`src/rtl/sprite_locator_pkg.sv`:
```
// Shared definitions for the sprite locator slice.
//   chan_t  : one 8-bit color channel
//   SUM_W   : coordinate accumulator / dividend width (sized for 1024x768)
//   CNT_W   : matching-pixel counter / divisor width
//   HC_W/VC_W : hcount / vcount widths of the video stream
//   state_t : control FSM encoding
package sprite_locator_pkg;
  localparam int SUM_W = 30;
  localparam int CNT_W = 20;
  localparam int HC_W  = 11;
  localparam int VC_W  = 10;

  typedef logic [7:0] chan_t;

  typedef enum logic [1:0] {
    IDLE    = 2'd0,
    DIV_X   = 2'd1,
    DIV_Y   = 2'd2,
    PUBLISH = 2'd3
  } state_t;
endpackage

```
`src/rtl/sprite_locator_if.sv`:
```
// Video stream in / sprite position out bundle for sprite_locator.
//   hcount, vcount, display, pixel : pixel stream shared with the sprite renderers
//   x, y, found, valid, busy       : per-frame locate result and divider status
// slave  : the locator (consumes the stream, drives the result)
// master : the stream source / result consumer
interface sprite_locator_if;
  import sprite_locator_pkg::*;

  logic [HC_W-1:0] hcount;
  logic [VC_W-1:0] vcount;
  logic            display;
  logic [23:0]     pixel;
  logic [HC_W-1:0] x;
  logic [VC_W-1:0] y;
  logic            found;
  logic            valid;
  logic            busy;

  modport slave  (input  hcount, vcount, display, pixel,
                  output x, y, found, valid, busy);
  modport master (output hcount, vcount, display, pixel,
                  input  x, y, found, valid, busy);
endinterface

```
`src/rtl/sprite_locator_seq_divider.sv`:
```
// Restoring unsigned divider, one quotient bit per cycle, truncating.
//   clock, reset_n : pixel clock, async active-low reset
//   start          : load dividend/divisor; accepted even in the done cycle
//   dividend       : DATA_W-bit numerator
//   divisor        : DIV_W-bit denominator (caller guarantees non-zero)
//   done           : high during the last iteration cycle, DATA_W cycles after start
//   quotient       : valid while done is high
module sprite_locator_seq_divider
  import sprite_locator_pkg::*;
#(
  parameter int DATA_W = SUM_W,
  parameter int DIV_W  = CNT_W
) (
  input  logic              clock,
  input  logic              reset_n,
  input  logic              start,
  input  logic [DATA_W-1:0] dividend,
  input  logic [DIV_W-1:0]  divisor,
  output logic              done,
  output logic [DATA_W-1:0] quotient
);
  localparam int STEP_W = $clog2(DATA_W);

  logic              running;
  logic [STEP_W-1:0] step;
  // quo shifts dividend bits out of the top and quotient bits in at the bottom
  logic [DATA_W-1:0] quo;
  logic [DIV_W-1:0]  rem;
  logic [DIV_W-1:0]  dsr;
  logic [DIV_W:0]    rem_sh;
  logic [DIV_W:0]    trial;
  logic              q_bit;
  logic [DIV_W-1:0]  rem_next;

  always_comb begin
    rem_sh   = {rem, quo[DATA_W-1]};
    trial    = rem_sh - {1'b0, dsr};
    q_bit    = (rem_sh >= {1'b0, dsr});
    // Either branch is below the divisor, so it always fits DIV_W bits
    rem_next = DIV_W'(q_bit ? trial : rem_sh);
    // Final quotient is presented combinationally so the caller can capture it
    // and restart the divider on the same edge
    quotient = {quo[DATA_W-2:0], q_bit};
    done     = running && (step == STEP_W'(DATA_W - 1));
  end

  always_ff @(posedge clock or negedge reset_n) begin
    if (!reset_n) begin
      running <= 1'b0;
      step    <= '0;
    end else if (start) begin
      running <= 1'b1;
      step    <= '0;
    end else if (running) begin
      if (done) running <= 1'b0;
      else      step    <= step + 1'b1;
    end
  end

  always_ff @(posedge clock) begin
    if (start) begin
      quo <= dividend;
      rem <= '0;
      dsr <= divisor;
    end else if (running) begin
      quo <= quotient;
      rem <= rem_next;
    end
  end
endmodule

```
`src/rtl/sprite_locator.sv`:
```
// Locates a colored sprite in the pixel stream and reports its top-left corner.
// Pixels within TOLERANCE of TARGET_COLOR on every channel are accumulated;
// at end of active video the sums are divided by the count to get the
// centroid, RADIUS is removed, and one result is published per frame.
//   clock   : pixel clock
//   reset_n : asynchronous active-low reset
//   vid     : stream in (hcount/vcount/display/pixel), result out
//             (x/y/found, one-cycle valid, busy while dividing/publishing)
module sprite_locator
  import sprite_locator_pkg::*;
#(
  parameter logic [23:0]      TARGET_COLOR = 24'hFF_00_FF,
  parameter logic [7:0]       TOLERANCE    = 8'd24,
  parameter int               RADIUS       = 16,
  parameter logic [CNT_W-1:0] MIN_COUNT    = 20'd64,
  parameter int               V_ACTIVE     = 768
) (
  input  logic             clock,
  input  logic             reset_n,
  sprite_locator_if.slave  vid
);
  function automatic logic chan_ok(chan_t a, chan_t b);
    chan_t d;
    d = (a > b) ? (a - b) : (b - a);
    return d <= TOLERANCE;
  endfunction

  // Remove RADIUS from a centroid coordinate, clamped to [0, limit]
  function automatic logic [SUM_W-1:0] sat_corner(logic [SUM_W-1:0] c,
                                                  logic [SUM_W-1:0] limit);
    logic [SUM_W-1:0] d;
    if (c < SUM_W'(RADIUS)) return '0;
    d = c - SUM_W'(RADIUS);
    return (d > limit) ? limit : d;
  endfunction

  logic            match_p1;
  logic [HC_W-1:0] hcount_p1;
  logic [VC_W-1:0] vcount_p1;
  logic [VC_W-1:0] vcount_p2;
  logic            frame_end;

  // ---- stage 1: color match, coordinates delayed alongside ----
  always_ff @(posedge clock or negedge reset_n) begin
    if (!reset_n) begin
      match_p1  <= 1'b0;
      vcount_p1 <= '0;
      vcount_p2 <= '0;
    end else begin
      match_p1  <= vid.display
                   && chan_ok(vid.pixel[23:16], TARGET_COLOR[23:16])
                   && chan_ok(vid.pixel[15:8],  TARGET_COLOR[15:8])
                   && chan_ok(vid.pixel[7:0],   TARGET_COLOR[7:0]);
      vcount_p1 <= vid.vcount;
      vcount_p2 <= vcount_p1;
    end
  end

  always_ff @(posedge clock) hcount_p1 <= vid.hcount;

  assign frame_end = (vcount_p1 == VC_W'(V_ACTIVE)) && (vcount_p2 != VC_W'(V_ACTIVE));

  // ---- stage 2: accumulate matches, clear on frame end ----
  logic [SUM_W-1:0] sum_x, sum_y, snap_y;
  logic [CNT_W-1:0] count, snap_cnt;
  logic             count_ok;

  always_ff @(posedge clock or negedge reset_n) begin
    if (!reset_n) begin
      sum_x <= '0;
      sum_y <= '0;
      count <= '0;
    end else if (frame_end) begin
      sum_x <= '0;
      sum_y <= '0;
      count <= '0;
    end else if (match_p1) begin
      sum_x <= sum_x + SUM_W'(hcount_p1);
      sum_y <= sum_y + SUM_W'(vcount_p1);
      count <= count + 1'b1;
    end
  end

  assign count_ok = (count >= MIN_COUNT) && (count != '0);

  // ---- divide / publish control ----
  state_t           state, state_nx;
  logic             div_start, div_done, cx_load, cy_load, pub_found;
  logic [SUM_W-1:0] div_dividend, div_quot, cx, cy;
  logic [CNT_W-1:0] div_divisor;
  logic             take_frame;

  // A frame end seen outside IDLE is dropped; only IDLE takes a snapshot
  assign take_frame = (state == IDLE) && frame_end;

  always_ff @(posedge clock or negedge reset_n) begin
    if (!reset_n) state <= IDLE;
    else          state <= state_nx;
  end

  always_comb begin
    state_nx     = state;
    div_start    = 1'b0;
    div_dividend = sum_x;
    div_divisor  = count;
    cx_load      = 1'b0;
    cy_load      = 1'b0;
    case (state)
      IDLE: begin
        if (frame_end) begin
          if (count_ok) begin
            div_start = 1'b1;
            state_nx  = DIV_X;
          end else begin
            state_nx  = PUBLISH;
          end
        end
      end
      DIV_X: begin
        if (div_done) begin
          cx_load      = 1'b1;
          div_start    = 1'b1;
          div_dividend = snap_y;
          div_divisor  = snap_cnt;
          state_nx     = DIV_Y;
        end
      end
      DIV_Y: begin
        if (div_done) begin
          cy_load  = 1'b1;
          state_nx = PUBLISH;
        end
      end
      PUBLISH: state_nx = IDLE;
      default: state_nx = IDLE;
    endcase
  end

  sprite_locator_seq_divider #(.DATA_W(SUM_W), .DIV_W(CNT_W)) seq_divider (
    .clock    (clock),
    .reset_n  (reset_n),
    .start    (div_start),
    .dividend (div_dividend),
    .divisor  (div_divisor),
    .done     (div_done),
    .quotient (div_quot)
  );

  always_ff @(posedge clock) begin
    if (take_frame) begin
      snap_y   <= sum_y;
      snap_cnt <= count;
    end
    if (cx_load) cx <= div_quot;
    if (cy_load) cy <= div_quot;
  end

  logic [HC_W-1:0] x_q;
  logic [VC_W-1:0] y_q;
  logic            found_q, valid_q;

  always_ff @(posedge clock or negedge reset_n) begin
    if (!reset_n) begin
      pub_found <= 1'b0;
      x_q       <= '0;
      y_q       <= '0;
      found_q   <= 1'b0;
      valid_q   <= 1'b0;
    end else begin
      if (take_frame)   pub_found <= 1'b0;
      else if (cy_load) pub_found <= 1'b1;
      valid_q <= (state == PUBLISH);
      if (state == PUBLISH) begin
        found_q <= pub_found;
        // A miss keeps the last known position
        if (pub_found) begin
          x_q <= HC_W'(sat_corner(cx, SUM_W'((1 << HC_W) - 1)));
          y_q <= VC_W'(sat_corner(cy, SUM_W'((1 << VC_W) - 1)));
        end
      end
    end
  end

  assign vid.x     = x_q;
  assign vid.y     = y_q;
  assign vid.found = found_q;
  assign vid.valid = valid_q;
  assign vid.busy  = (state != IDLE);
endmodule

```
`src/flat_wrapper.sv`:
```
// flat-port wrapper written by rule: the top's interface ports become plain ports
module sprite_locator_flat import sprite_locator_pkg::*;
#(
  parameter logic [23:0]      TARGET_COLOR = 24'hFF_00_FF,
  parameter logic [7:0]       TOLERANCE    = 8'd24,
  parameter int               RADIUS       = 16,
  parameter logic [CNT_W-1:0] MIN_COUNT    = 20'd64,
  parameter int               V_ACTIVE     = 768
)
  (clock, reset_n, vid_hcount, vid_vcount, vid_display, vid_pixel, vid_x, vid_y, vid_found, vid_valid, vid_busy);
  sprite_locator_if vid_i ();
  input  logic clock;
  input  logic reset_n;
  input wire logic [$bits(vid_i.hcount)-1:0] vid_hcount;
  input wire logic [$bits(vid_i.vcount)-1:0] vid_vcount;
  input wire logic [$bits(vid_i.display)-1:0] vid_display;
  input wire logic [$bits(vid_i.pixel)-1:0] vid_pixel;
  output wire logic [$bits(vid_i.x)-1:0] vid_x;
  output wire logic [$bits(vid_i.y)-1:0] vid_y;
  output wire logic [$bits(vid_i.found)-1:0] vid_found;
  output wire logic [$bits(vid_i.valid)-1:0] vid_valid;
  output wire logic [$bits(vid_i.busy)-1:0] vid_busy;
  assign vid_i.hcount = vid_hcount;
  assign vid_i.vcount = vid_vcount;
  assign vid_i.display = vid_display;
  assign vid_i.pixel = vid_pixel;
  assign vid_x = vid_i.x;
  assign vid_y = vid_i.y;
  assign vid_found = vid_i.found;
  assign vid_valid = vid_i.valid;
  assign vid_busy = vid_i.busy;
  sprite_locator #(.TARGET_COLOR(TARGET_COLOR), .TOLERANCE(TOLERANCE), .RADIUS(RADIUS), .MIN_COUNT(MIN_COUNT), .V_ACTIVE(V_ACTIVE)) u_core (.clock(clock), .reset_n(reset_n), .vid(vid_i));
endmodule
```
`config.mk`:
```
export PLATFORM = asap7
export DESIGN_NAME = sprite_locator_flat
export DESIGN_NICKNAME = d
export VERILOG_FILES = /design/src/rtl/sprite_locator_pkg.sv /design/src/rtl/sprite_locator_if.sv /design/src/rtl/sprite_locator_seq_divider.sv /design/src/rtl/sprite_locator.sv /design/src/flat_wrapper.sv
export SDC_FILE = /design/constraint.sdc
export NUM_CORES = 1
export LEC_CHECK = 0
export BUFFER_PORTS_ARGS = -buffer_cell BUFx2_ASAP7_75t_R
export CAP_MARGIN = 20
export CORE_MARGIN = 1.2
export CORE_UTILIZATION = 56
export CORNER = WC
export DETAILED_ROUTE_END_ITERATION = 10
export PLACE_DENSITY = 0.89
export SLEW_MARGIN = 20
export SYNTH_ARGS = -nofsm -noshare
export SYNTH_HDL_FRONTEND = slang
export SYNTH_SLANG_ARGS = --single-unit
```
`constraint.sdc`:
```
# times in ps, capacitances in fF
create_clock -name clock -period 660 [get_ports clock]
set_clock_uncertainty 15 [all_clocks]
set_input_delay 66 -clock clock [delete_from_list [all_inputs] [get_ports clock]]
set_output_delay 66 -clock clock [all_outputs]
set_load 2 [all_outputs]
```
Word-level counts from Yosys, hierarchy flattened
Index checks and enable logic that the tools add are counted.

storage, ports and cells
  register bits after elaboration = 324
  output and inout port bits = 24
  word-level logic and storage cells = 113

cells by class
  $add $sub $neg = 10
  order comparisons = 10
  equal/unequal tests = 10
  muxes and demuxes = 45
  reduce and logical (&&, ||, !) cells = 16

operators with widths
  kind                     count
  $mux W30                 8
  $mux W20                 5
  $lt A30 B5 Y1 const B    2
  $sub A30 B5 Y30 const B  2
  $mux W11                 3
  $add A30 B10 Y30         1
  $add A30 B11 Y30         1
  $gt A30 B10 Y1 const B   1
  $gt A30 B11 Y1 const B   1
  $mux W10                 3
  $le A8 B5 Y1 const B     3
  $ge A21 B20 Y1           1
  $add A20 B1 Y20 const B  1
  $ge A20 B7 Y1 const B    1
  $reduce_bool A20 Y1      1
  $sub A20 B20 Y20         1
  $mux W1                  16
  $sub A8 B8 Y8 const A    2
  $mux W5                  3
  $eq A10 B10 Y1 const B   1
  $ne A10 B10 Y1 const B   1
  $gt A8 B1 Y1 const B     1
  $mux W2                  4
  $mux W8                  1
  13 further kinds         27

Depth between registers and ports, before layout
Gate-level depths: netlist of the first run.

  word-level depth = 7
  mapped depth = 14

Cells and area by module
Synthesis of the first run repeated with hierarchy kept, for this count alone.

unflattened totals
  cells, all modules = 1862
  area total of the unflattened synthesis = 256.914 um2

by module, submodules not included
  module                      times used  cells an instance  area an instance (um2)  sequential area each (um2)
  sprite_locator              1           1294               187.528                 83.427
  sprite_locator_seq_divider  1           568                69.386                  22.686

Worst setup path before layout of the first run
OpenSTA, ideal clock, no wires.

  path kind = flip-flop to flip-flop
  from = reg u_core.sum_y[0]
  to = reg u_core.sum_y[28]
  arrival time = 627.3 ps
  data required time = 611.1 ps
  slack = -16.1 ps
  cell stages (with the launch flop) = 13
  cells stage by stage = DFFASRHQNx1 > NOR2x1 > FAx1 > MAJx2 > MAJx2 > OA21x2 > OA21x2 > OA21x2 > OR2x2 > OR5x1 > NOR2x1 > XNOR2x2 > AND2x2

on the way
  longest elaborated chain between the ends = 3

RTL lines
  element                 RTL line              source
  start, declared         sprite_locator.sv:64  logic [SUM_W-1:0] sum_x, sum_y, snap_y;
  start signal, assigned  sprite_locator.sv:79  sum_y <= sum_y + SUM_W'(vcount_p1);
  $add A30 B10 Y30        sprite_locator.sv:79
  $mux W30                sprite_locator.sv:77  end else if (match_p1) begin
  $mux W30                sprite_locator.sv:73  end else if (frame_end) begin

Every way passes these cells. The select of a mux whose other input is x is not followed.
A chain may end at the register's enable or synchronous reset.

Worst setup path in the final report of the first run
  from = reg u_core.sum_x[0]
  to = reg u_core.sum_x[21]

on the way
  longest elaborated chain between the ends = 3

RTL lines
  element                 RTL line              source
  start, declared         sprite_locator.sv:64
  start signal, assigned  sprite_locator.sv:78  sum_x <= sum_x + SUM_W'(hcount_p1);
  $add A30 B11 Y30        sprite_locator.sv:78
  $mux W30                sprite_locator.sv:77
  $mux W30                sprite_locator.sv:73

Every way passes these cells. The select of a mux whose other input is x is not followed.

==> results.txt, run 1 <==
The utilization of the core after routing came out at 0.6534. The startpoint type of the worst setup path is a register. The slew at the pin with the worst max-slew slack is 221.4 ps.

The tightest min-delay check is of the in2reg type. The number of nets with antenna violations after detailed routing came out at 0. The internal power came out at 648.7 µW.

Of the total synthesized cell area, the portion taken by XOR and XNOR cells is 0.07338. The DRC violation count after routing is 0. Wires add up to 4685 µm. The critical path is of the reg2reg type. After clock tree synthesis, the clock-pin slew on the worst setup and hold paths is 26 ps. The number of levels in the clock H-tree is 2. The pin count of the biggest net entering global routing is 74. The share of layout cells above drive strength 1 is 0.3982.

Among all stages on the critical path, the largest delay is contributed by DFFASRHQNx1_ASAP7_75t_R. The share of synthesized area occupied by flip-flops and latches came out at 0.4331. The synthesized netlist occupies a cell area of 245.0 µm².

Excluding fillers, the count of instances in the completed layout stands at 2279. The CTS root buffer is BUFx4_ASAP7_75t_R. Ranked by instance count, the synthesized netlist is headed by DFFHQNx1_ASAP7_75t_R, NAND2x1_ASAP7_75t_R, INVx1_ASAP7_75t_R. The highest attainable clock frequency is 1.525 GHz. The kind of cell with the highest combined delay along the critical path is compound AO/OA/AOI/OAI gates. The worst setup path is captured at a register. The placement row count came out at 76.

The peak ir drop on the vdd network came out at 1612 µV. Counting I/O delays and the setup requirement, the final critical path takes 655.9 ps. The net count of the finished layout came out at 2146. Across all layers, the routed design uses 17021 vias.

At the worst endpoint, the arrival time is 753 ps. The primary flip-flop cell chosen by synthesis mapping is DFFHQNx1_ASAP7_75t_R. The sequential fraction of design power came out at 0.467. The area fraction in compound gates after synthesis came to 0.2018. The clock net in this run drives a total of 324 sinks. Measured against its own limit, the worst slew margin works out to 0.3082. The total count of max-transition violations in the final report came out at 0.

The flow ran to the end, and the final reports show no timing, DRC or antenna violations. The TritonCTS clock tree is built. Buffers inserted during clock tree synthesis total 40. The proportion of total power due to net switching came out at 0.2296. The number of violations reported at the end of detailed-routing iteration 0 came out at 395. The final weighted congestion of routability-driven global placement came out at 0.5471. The longest clock path from root to sink contains 3 buffers. Walking the worst path, the cells encountered are OA22x2, OA22x2, OR3x1, AO22x2, OA21x2, OA21x2, OR3x1, OR5x1, BUFx3, XOR2x2, AND2x2. For this configuration, the core starts out at a cell density of 0.5728. The part of the power in combinational logic is 0.060. The simple logic cell fraction of the synthesized area is 0.2088. The cell area after placement is 259.0 µm². The leakage component of the power is 3.718 µW.

By area, the combinational part of the netlist is dominated by simple AND/OR/NAND/NOR gates. The estimated wirelength of the detail-placed design came out at 3219 µm. The number of antenna repair diodes came out at 0. The height of the chip came out at 23.32 µm. The number of ports placed on the die boundary came out at 72. The maximum fanout count along the critical path is 4. The overall die area is 543.6 µm².

The routed wire length per instance is 2.056 µm. The most numerous cell in the Yosys netlist is DFFHQNx1_ASAP7_75t_R. Dividing total power by cell area gives a power density of 3030 mW/mm². The flip-flop and latch count after synthesis came out at 324. The adder and majority cell fraction of the synthesized area came out at 0.01910. The first global-routing pass estimated 7518 µm of wire. The area share of the largest cell type after synthesis came out at 0.2273. The count of buffers added on input and output ports is 71.

The number of buffers and inverters on the critical path is 1. The stage delay of the slowest cell on the critical path is 106 ps. By area the synthesized netlist is led by DFFHQNx1_ASAP7_75t_R, DFFASRHQNx1_ASAP7_75t_R, NAND2x1_ASAP7_75t_R, XNOR2x2_ASAP7_75t_R, AND2x2_ASAP7_75t_R. The first TritonRoute pass finished after 4 iterations. The number of warning messages in the yosys log came out at 1. The max-cap violation count came out at 0.

The most area-hungry cell type in the Yosys netlist is DFFHQNx1_ASAP7_75t_R. The number of setup violations in the final report came out at 0. The final period utilization came out at 0.9939. The overall routing resource usage is 0.1034.

The part of the total power dissipated in the clock network came out at 0.472. The clock latency of the later-clocked register in the worst-skew pair is 148 ps. The final design instance area without fill is 279.5 µm².

The sum of overflow across all layers after global routing is 0. From synthesis to final layout, the design area changed by 14.07%. The floorplan core area came out at 427.7 µm². The via count of the first global-routing pass is 15470.

The per-cell via count in the routed design came out at 7.469. The number of instances in the synthesized netlist is 1754. The width of the die is 23.32 µm.

Setup repair after global routing could not meet its margin everywhere. The number of instances in the placed design came out at 2087. The switching power summed over all nets came out at 194.4 µW.

The final number of hold-violating endpoints came out at 0. The worst path required time is 757 ps. The async set-reset flop share out of synthesis came out at 0.4105. Each instance of the synthesized netlist takes up on average 0.1397 µm². In this run, distinct cell masters in the synthesized netlist total 46.
==> sequential cells by signal (all words and copies together), names as in the netlist, 2 cells and up <==
| signal | flops |
|---|---|
| u_core.sum_x | 30 |
| u_core.sum_y | 30 |
| u_core.vid.x | 11 |
| u_core.snap_y | 30 |
| u_core.seq_divider.step | 5 |
| u_core.cy | 30 |
| u_core.seq_divider.rem | 20 |
| u_core.vcount_p1 | 10 |
| u_core.seq_divider.quo | 30 |
| u_core.cx | 30 |
| u_core.snap_cnt | 20 |
| u_core.seq_divider.dsr | 20 |
| u_core.vcount_p2 | 10 |
| u_core.count | 20 |
| u_core.vid.y | 10 |
| u_core.hcount_p1 | 11 |
| u_core.state | 2 |
==> timing repair <==
action,4_1_cts,5_1_grt
setup buffers,6,11
resized for setup,4,4
hold buffers,93,6
pin swaps,8,20
endpoints found under the hold margin,55,5
setup endpoints to repair,7,27
==> worst register-to-register path, delay by kind of cell (launching register included) <==
kind	cells	stage delay [ps]
AND/OR/NAND/NOR	4	195
XOR/XNOR	1	47
AO/OA/AOI/OAI	5	226
flip-flops	1	106
buffers and inverters	1	35
==> per-stage QoR <==
step / worst slack, ps / TNS (ps) / total power, µW / hold slack, ps
floorplan: -16.15 / -16.15 / 434.8 / 22.75
global placement: 6.360 / 0 / 446.9 / 57.89
detailed placement: -3.504 / -10.31 / 447.8 / 57.92
CTS: 0.7879 / 0 / 844.5 / 0.3823
global route: -9.971 / -33.24 / 868.0 / 0.1335
finish: 4.050 / 0 / 846.8 / 10.57
==> power groups by stage <==
stage	registers (µW)	clock network (µW)	logic (µW)
4_1_cts	396	401	48.2
5_1_grt	396	419	53.6
3_5_place_dp	407	0	40.8
6_report	396	400	51.0
3_3_place_gp	407	0	40.2
2_1_floorplan	407	0	28.1
==> worst paths after layout <==
check | to | startpoint | slack, ps | cells past startpoint
max | u_core.sum_x[21] | u_core.sum_x[0] | 4 | 11
min | u_core.vcount_p1[0] | vid_vcount[0] | 11 | 5
max reg2reg | u_core.sum_x[21] | u_core.sum_x[0] | 4 | 11
min reg2reg | u_core.vcount_p2[6] | u_core.vcount_p1[6] | 74 | 1
max in group asynchronous | u_core.vcount_p1[3] | reset_n | 468 | 8
min in group asynchronous | u_core.sum_x[28] | reset_n | 24 | 6
==> cells in the final DEF, fill, tap and decap left out, types with 22 or more instances in the layout <==
cell and count:
OR4x1_ASAP7_75t_R 27, AOI21x1_ASAP7_75t_R 86, AO21x1_ASAP7_75t_R 109, OR3x1_ASAP7_75t_R 68, NAND2x1_ASAP7_75t_R 190, AND3x1_ASAP7_75t_R 75, BUFx8_ASAP7_75t_R 46, OAI21x1_ASAP7_75t_R 39
XNOR2x2_ASAP7_75t_R 68, MAJx2_ASAP7_75t_R 31, DFFHQNx1_ASAP7_75t_R 191, XOR2x2_ASAP7_75t_R 43, BUFx2_ASAP7_75t_R 277, TIEHIx1_ASAP7_75t_R 133, AND2x2_ASAP7_75t_R 123, OR2x2_ASAP7_75t_R 22
OA21x2_ASAP7_75t_R 94, DFFASRHQNx1_ASAP7_75t_R 133, INVx1_ASAP7_75t_R 145, OA211x2_ASAP7_75t_R 84
==> area by class of cell <==
| type | count | area [µm²] |
|---|---|---|
| fillers | 1820 | 148.2 |
| multi-input cells | 1162 | 123.3 |
| flip-flops and latches | 324 | 106.1 |
| repair buffers | 285 | 22.06 |
| clock buffers | 70 | 10.60 |
| inverters | 149 | 6.590 |
| tie cells | 133 | 5.817 |
| well taps | 152 | 4.432 |
| clock inverters | 4 | 0.5395 |
==> metal layers <==
layer  vias to the layer above  track usage  routed length (µm)
M7                           -            0                   0
M2                        9359       0.2424                1643
M4                         104      0.02347                 535
M5                           0      0.01748                 105
M1                        6470            -                   -
M6                           0            0                   0
M3                        1088       0.2195                2399
==> cell families (layout without fill, tap and decap cells) <==
family,after synthesis,count (layout)
compound gates,449,449
xor+xnor,112,112
fa+ha+maj,34,34
buf+inv,267,508
flops,324,324
other cells,1,133
simple gates,567,567
No activity file was read; power rests on OpenSTA's default activity.
==> inputs of run 2 (changes only) <==
SETUP_SLACK_MARGIN = 50.0   (was not set)
==> results.txt, run 2 (synthesis results as in run 1) <==
Outcome: finished clean (unchanged). The clock transition at the registers of the reported paths is 23 ps (was 26 ps). The final number of hold-violating endpoints came out at 0 (unchanged). The power density over the cells came out at 2986 mW/mm² (was 3030 mW/mm²).

The via count of the first global-routing pass came out at 15899 (was 15470). The overall routing resource usage is 0.1056 (was 0.1034). The number of buffers and inverters on the critical path came out at 0 (was 1). The stage delay of the slowest cell on the critical path is 103 ps (was 106 ps). The number of instances in the placed design is 2078 (was 2087).

The sequential fraction of design power was 0.461 (was 0.467). The width of the die is 23.32 µm (unchanged). The layout-stage area growth over the synthesis result came out at 17.31% (was 14.07%).

The clock net sink count is 324 (unchanged). The cell repeated most along the worst path is OA21x2_ASAP7_75t_R. The floorplan core area came to 427.7 µm² (unchanged). The number of antenna repair diodes came out at 0 (unchanged). The dominant delay contributor by cell family on the critical path is simple AND/OR/NAND/NOR gates (was compound AO/OA/AOI/OAI gates).

The critical-path cell with the highest stage delay is DFFASRHQNx1_ASAP7_75t_R (unchanged). The number of port buffers came out at 71 (unchanged). The internal power is 658.1 µW (was 648.7 µW). The initial core utilization is 0.5728 (unchanged).

The endpoint type of the worst setup path was a register (unchanged). The number of buffers created by CTS came out at 41 (was 40). The highest attainable clock frequency is 1.531 GHz (was 1.525 GHz). The placement row count is 76 (unchanged). RSZ-0062 raised after global routing: true (unchanged). The total count of max-transition violations in the final report came out at 0 (unchanged).

The global-route wire length before repair is 7716 µm (was 7518 µm). The number of violations reported at the end of detailed-routing iteration 0 came out at 459 (was 395). The M4 wire length is 591 µm (was 535 µm). The final period utilization is 0.9895 (was 0.9939). The height of the chip was 23.32 µm (unchanged).

The slew at the pin with the worst max-slew slack was 239.1 ps (was 221.4 ps). The wire length reported by the detailed router came out at 4982 µm (was 4685 µm). The setup TNS after final layout came out at 0 ps (unchanged). The category of the critical setup timing path is reg2reg (unchanged). The sum of overflow across all layers after global routing is 0 (unchanged).

The startpoint type of the worst setup path is a register (unchanged). The proportion of total power due to net switching came out at 0.2286 (was 0.2296). The time the final worst path needs with I/O delays and setup is 653.0 ps (was 655.9 ps). The share of layout cells above drive strength 1 is 0.4252 (was 0.3982). The least setup slack across all paths after layout came out at 6.962 ps (was 4.050 ps).

The normalized max-slew margin is 0.2528 (was 0.3082). The final weighted congestion of routability-driven global placement is 0.5567 (was 0.5471). The data arrival at the endpoint of the critical path is 754 ps (was 753 ps). The M3 wire length is 2580 µm (was 2399 µm). The DRC violation count after routing is 0 (unchanged). Chain of cells forming the critical path: NOR2x1, FAx1, MAJx2, MAJx2, OA21x2, OA21x2, OA21x2, OR2x2, OR5x1, NOR2x1, XNOR2x2, AND2x2 (was OA22x2, OA22x2, OR3x1, AO22x2, OA21x2, OA21x2, OR3x1, OR5x1, BUFx3, XOR2x2, AND2x2). The part of the power in combinational logic came out at 0.061 (was 0.060). The number of setup violations in the final report is 0 (unchanged). The switching power summed over all nets came out at 196.2 µW (was 194.4 µW). The routed wire length per instance came out at 2.119 µm (was 2.056 µm). The number of levels in the clock H-tree is 2 (unchanged). The overall die area came out at 543.6 µm² (unchanged).

The number of buffers on the longest clock path came out at 3 (unchanged). The wire length on M2 is 1694 µm (was 1643 µm). The top routing layer in use is M5 (unchanged). The maximum fanout count along the critical path came to 3 (was 4). The peak ir drop on the vdd network came out at 2017 µV (was 1612 µV). The per-cell via count in the routed design came to 7.503 (was 7.469). The final cell count without fillers came out at 2351 (was 2279). Commonest non-fill, non-tap cells in the layout: BUFx2_ASAP7_75t_R, DFFHQNx1_ASAP7_75t_R, NAND2x1_ASAP7_75t_R (unchanged). The part of the total power dissipated in the clock network is 0.478 (was 0.472). The pin count of the biggest net entering global routing is 71 (was 74).

The final design instance area without fill was 287.4 µm² (was 279.5 µm²). The net count of the finished layout was 2217 (was 2146). The TritonCTS clock tree is built (unchanged). The clock latency of the later-clocked register in the worst-skew pair is 151 ps (was 148 ps). The number of filler cells placed in the layout is 1724 (was 1820).

The cell area after placement was 258.7 µm² (was 259.0 µm²). The number of nets with antenna violations after detailed routing came out at 0 (unchanged). The max-cap violation count is 0 (unchanged). The post-place setup slack came to -6.227 ps (was -3.504 ps). The CTS root buffer was BUFx4_ASAP7_75t_R (unchanged).

The number of ports placed on the die boundary came to 72 (unchanged). The worst path required time is 761 ps (was 757 ps). The most common library cell in the layout ignoring fill and taps is BUFx2_ASAP7_75t_R (unchanged). The path type of the worst min-delay path was in2reg (unchanged). The leakage component of the power was 3.933 µW (was 3.718 µW).

The estimated wirelength of the detail-placed design came to 3190 µm (was 3219 µm). The detailed-routing iteration count for the pre-antenna-repair pass came out at 4 (unchanged). The detailed-route via count is 17640 (was 17021).
[run 2: timing repair]
item                                    in CTS  in global routing
pin swaps                                   55                 71
endpoints found under the setup margin      66                149
setup buffers                               41                 40
cloned                                       2                  4
gates resized for setup                     20                 52
hold buffers                                95                 12
endpoints found under the hold margin       50                 14
[run 2: worst reg2reg max path, stage delays in order (launching register included)]
cell and delay (ps):
DFFASRHQNx1_ASAP7_75t_R 103, NOR2x1_ASAP7_75t_R 30, FAx1_ASAP7_75t_R 41, MAJx2_ASAP7_75t_R 52, MAJx2_ASAP7_75t_R 45, OA21x2_ASAP7_75t_R 40
OA21x2_ASAP7_75t_R 40, OA21x2_ASAP7_75t_R 39, OR2x2_ASAP7_75t_R 41, OR5x1_ASAP7_75t_R 80, NOR2x1_ASAP7_75t_R 27, XNOR2x2_ASAP7_75t_R 40
AND2x2_ASAP7_75t_R 28
[run 2: area by class of cell]
type | instances | area [µm²] | share of cell area
Multi-Input combinational cell | 1166 | 125.1 | 0.4353
Sequential cell | 324 | 106.1 | 0.3692
Timing Repair Buffer | 351 | 27.98 | 0.09736
Clock buffer | 72 | 10.99 | 0.03825
Inverter | 149 | 6.692 | 0.02329
Tie cell | 133 | 5.817 | 0.02024
Tap cell | 152 | 4.432 | 0.01542
Clock inverter | 4 | 0.2624 | 0.0009132
[run 2: stage by stage]
| step | util | hold slack [ps] | total power [µW] |
|---|---|---|---|
| after CTS | 0.6566 | 0.3553 | 854.9 |
| final | 0.6719 | 11.50 | 858.2 |
| after global placement | 0.6049 | 57.76 | 446.8 |
| after detailed placement | 0.6049 | 57.90 | 447.8 |
| after global routing | 0.6719 | -0.1271 | 879.3 |
| after floorplan | - | 22.75 | 434.8 |
[run 2: path summary, 6_finish.rpt]
path                       cells after the start  slack [ps]           startpoint                  end
min in group asynchronous                      6          26              reset_n     u_core.count[14]
max in group asynchronous                      9         454              reset_n      u_core.match_p1
hold reg to reg                                1          68  u_core.vcount_p1[3]  u_core.vcount_p2[3]
hold / removal                                 5          12        vid_hcount[6]  u_core.hcount_p1[6]
setup / recovery                              12           7  u_core.vcount_p1[0]     u_core.sum_y[28]
setup reg to reg                              12           7  u_core.vcount_p1[0]     u_core.sum_y[28]
[run 2: power by group through the flow]
stage	Combinational [µW]	Clock, µW	Sequential [µW]
after CTS	48.7	411	396
after global placement	40.1	0	407
after global routing	55.0	428	396
after detailed placement	40.8	0	407
after floorplan	28.1	0	407
final	52.4	410	396
[run 2: layer usage]
metal  global-route usage  up-vias
M7                      0        -
M6                      0        0
M5                0.01904        0
M4                0.02204      109
M3                 0.2208     1223
M2                 0.2521     9689
M1                      -     6619
==> inputs of run 3 (changes only) <==
CORE_MARGIN = 1   (was 1.2)
==> results.txt, run 3 (synthesis results as in run 1) <==
Outcome: finished clean (unchanged). The number of port buffers came out at 71 (unchanged). The width of the die came out at 22.92 µm (was 23.32 µm).

The M3 wire length is 2499 µm (was 2580 µm). The layout-stage area growth over the synthesis result is 16.25% (was 17.31%). The hold path depth is 5 (unchanged). The final weighted congestion of routability-driven global placement is 0.5930 (was 0.5567). RSZ-0062 raised after global routing: true (unchanged). The share of layout cells above drive strength 1 came out at 0.4196 (was 0.4252). Commonest non-fill, non-tap cells in the layout: BUFx2_ASAP7_75t_R, DFFHQNx1_ASAP7_75t_R, NAND2x1_ASAP7_75t_R (unchanged).

The placement row count came to 77 (was 76). The wire length on M2 came out at 1672 µm (was 1694 µm). The detailed-routing iteration count for the pre-antenna-repair pass came out at 4 (unchanged). The per-cell via count in the routed design is 7.420 (was 7.503). The most common library cell in the layout ignoring fill and taps is BUFx2_ASAP7_75t_R (unchanged). The number of buffers and inverters on the critical path came out at 0 (unchanged).

The cell repeated most along the worst path was OA21x2_ASAP7_75t_R (unchanged). The number of antenna repair diodes is 0 (unchanged). The post-place setup slack is -0.2812 ps (was -6.227 ps). The estimated wirelength of the detail-placed design was 3242 µm (was 3190 µm). The startpoint of the tightest hold check path is vid_vcount[1] (was vid_hcount[6]). The number of setup violations in the final report came out at 0 (unchanged). The power density over the cells came out at 2941 mW/mm² (was 2986 mW/mm²). Chain of cells forming the critical path: NOR2x1, FAx1, MAJx2, MAJx2, OA21x2, OA21x2, OA21x2, OR2x2, OR5x1, NOR2x1, XNOR2x2, AND2x2 (unchanged). The normalized max-slew margin came out at 0.2654 (was 0.2528). The path type of the worst min-delay path was in2reg (unchanged). The critical-path cell with the highest stage delay is DFFASRHQNx1_ASAP7_75t_R (unchanged). The register-to-register path setup slack is 7 ps (about the same). The maximum fanout count along the critical path is 4 (was 3). The DRC violation count after routing is 0 (unchanged). The pin count of the biggest net entering global routing came out at 65 (was 71). The number of levels in the clock H-tree is 2 (unchanged). The overall routing resource usage came out at 0.1090 (was 0.1056). The global-route wire length before repair is 7701 µm (was 7716 µm).

The clock latency of the later-clocked register in the worst-skew pair was 150 ps (was 151 ps). The endpoint type of the worst setup path is a register (unchanged). The worst path required time is 763 ps (was 761 ps).

The time the final worst path needs with I/O delays and setup came out at 653.4 ps (was 653.0 ps). The endpoint of the worst-slack reg-to-reg timing path is u_core.sum_y[28] (unchanged). The final number of hold-violating endpoints came out at 0 (unchanged).

The least setup slack across all paths after layout is 6.551 ps (was 6.962 ps). The stage delay of the slowest cell on the critical path came out at 107 ps (was 103 ps). The initial core utilization is 0.5653 (was 0.5728).

The peak ir drop on the vdd network is 1455 µV (was 2017 µV). The max-cap violation count is 0 (unchanged). The number of nets with antenna violations after detailed routing came to 0 (unchanged).

The via count of the first global-routing pass came out at 15777 (was 15899). The clock transition at the registers of the reported paths came out at 23 ps (about the same). The M4 wire length came to 548 µm (was 591 µm). The category of the critical setup timing path is reg2reg (unchanged).

The worst-case hold path end point is u_core.vcount_p1[1] (was u_core.hcount_p1[6]). The leakage component of the power came to 3.857 µW (was 3.933 µW). The sum of overflow across all layers after global routing came out at 0 (unchanged). The height of the chip is 22.92 µm (was 23.32 µm). The net count of the finished layout is 2207 (was 2217). The overall die area came out at 525.1 µm² (was 543.6 µm²). The final total power came to 837.7 µW (was 858.2 µW). The count of cells along the worst register-to-register path is 12 (unchanged). The CTS root buffer is BUFx4_ASAP7_75t_R (unchanged). The clock net sink count is 324 (unchanged). The floorplan core area came out at 433.3 µm² (was 427.7 µm²). The total count of max-transition violations in the final report came out at 0 (unchanged). The number of ports placed on the die boundary is 72 (unchanged). The final period utilization came to 0.9901 (was 0.9895).

The highest attainable clock frequency came out at 1.530 GHz (was 1.531 GHz). The dominant delay contributor by cell family on the critical path was simple AND/OR/NAND/NOR gates (unchanged). The startpoint type of the worst setup path is a register (unchanged). The worst reg2reg path startpoint was u_core.vcount_p1[0] (unchanged). The number of violations reported at the end of detailed-routing iteration 0 is 424 (was 459). The TritonCTS clock tree was built (unchanged). The detailed-route via count came out at 17378 (was 17640).

The data arrival at the endpoint of the critical path came out at 757 ps (was 754 ps). The number of buffers created by CTS was 41 (unchanged). The wire length reported by the detailed router is 4832 µm (was 4982 µm). The routed wire length per instance came out at 2.063 µm (was 2.119 µm). The slew at the pin with the worst max-slew slack came out at 235.1 ps (was 239.1 ps). The number of buffers on the longest clock path is 3 (unchanged).
-- run 3: changes by cell type in the layout (fill, tap and decap cells not counted), moves of 3 or more --
cell,before,now
BUFx6f_ASAP7_75t_R,18,9
BUFx8_ASAP7_75t_R,36,43
BUFx2_ASAP7_75t_R,315,320
BUFx4f_ASAP7_75t_R,11,7
BUFx5_ASAP7_75t_R,5,2
INVx1_ASAP7_75t_R,141,144
-- run 3: timing repair --
item | 4_1_cts | 5_1_grt
endpoints found under the hold margin | 82 | 6
setup buffers | 41 | 28
hold buffers | 94 | 6
pin swaps | 27 | 54
endpoints found under the setup margin | 130 | 112
gates cloned | 3 | 0
-- run 3: worst max-delay path by stage --
stage                         from               end  slack, ps  depth (start not counted)
6_report       u_core.vcount_p1[0]  u_core.sum_y[28]          7                         12
3_5_place_dp   u_core.vcount_p1[1]  u_core.sum_y[28]       -0.3                         12
4_1_cts            u_core.sum_x[0]  u_core.sum_x[10]         10                         12
5_1_grt        u_core.vcount_p1[0]  u_core.sum_y[28]        -12                         12
2_1_floorplan      u_core.sum_y[0]  u_core.sum_y[28]        -16                         12
3_3_place_gp   u_core.vcount_p1[1]  u_core.sum_y[28]         12                         12
-- run 3: power breakdown --
group | total, µW | switching (µW) | internal [µW]
combinational | 51.7 | 24.1 | 24.8
clock | 390 | 163 | 227
sequential | 396 | 6.98 | 388
total | 838 | 194 | 639
-- run 3: tightest hold or removal path: cells and delay by family --
kind,cells,cell delay (ps)
buffers and inverters,5,133
-- run 3: layer usage --
layer  track usage  part of all wire  vias to the layer above
M6               0                 0                        0
M1               -                 -                     6597
M7               0                 0                        -
M3          0.2318              0.52                     1111
M2          0.2533              0.35                     9558
M5         0.02100             0.023                        0
M4         0.02347              0.11                      112
-- run 3: area by class of cell --
class	count	area, µm²
tie cells	133	5.817
repair buffers	343	26.52
multi-input cells	1164	124.4
fillers	1778	148.5
flip-flops and latches	324	106.1
clock inverters	6	0.6561
clock buffers	69	10.21
well taps	154	4.491
inverters	149	6.634
-- run 3: stage by stage --
step / instances / utilization / instance area [µm²] / TNS [ps] / hold slack (ps)
after global placement: 2093 / 0.5994 / 259.7 / 0 / 57.82
final: 2342 / 0.6572 / 284.8 / 0 / 12.25
after floorplan: 1886 / - / 251.5 / -16.14 / 22.75
after detailed placement: 2095 / 0.5999 / 260.0 / -0.2812 / 57.94
after CTS: 2308 / 0.6503 / 281.8 / 0 / 1.364
after global routing: 2342 / 0.6572 / 284.8 / -14.68 / 0.1118
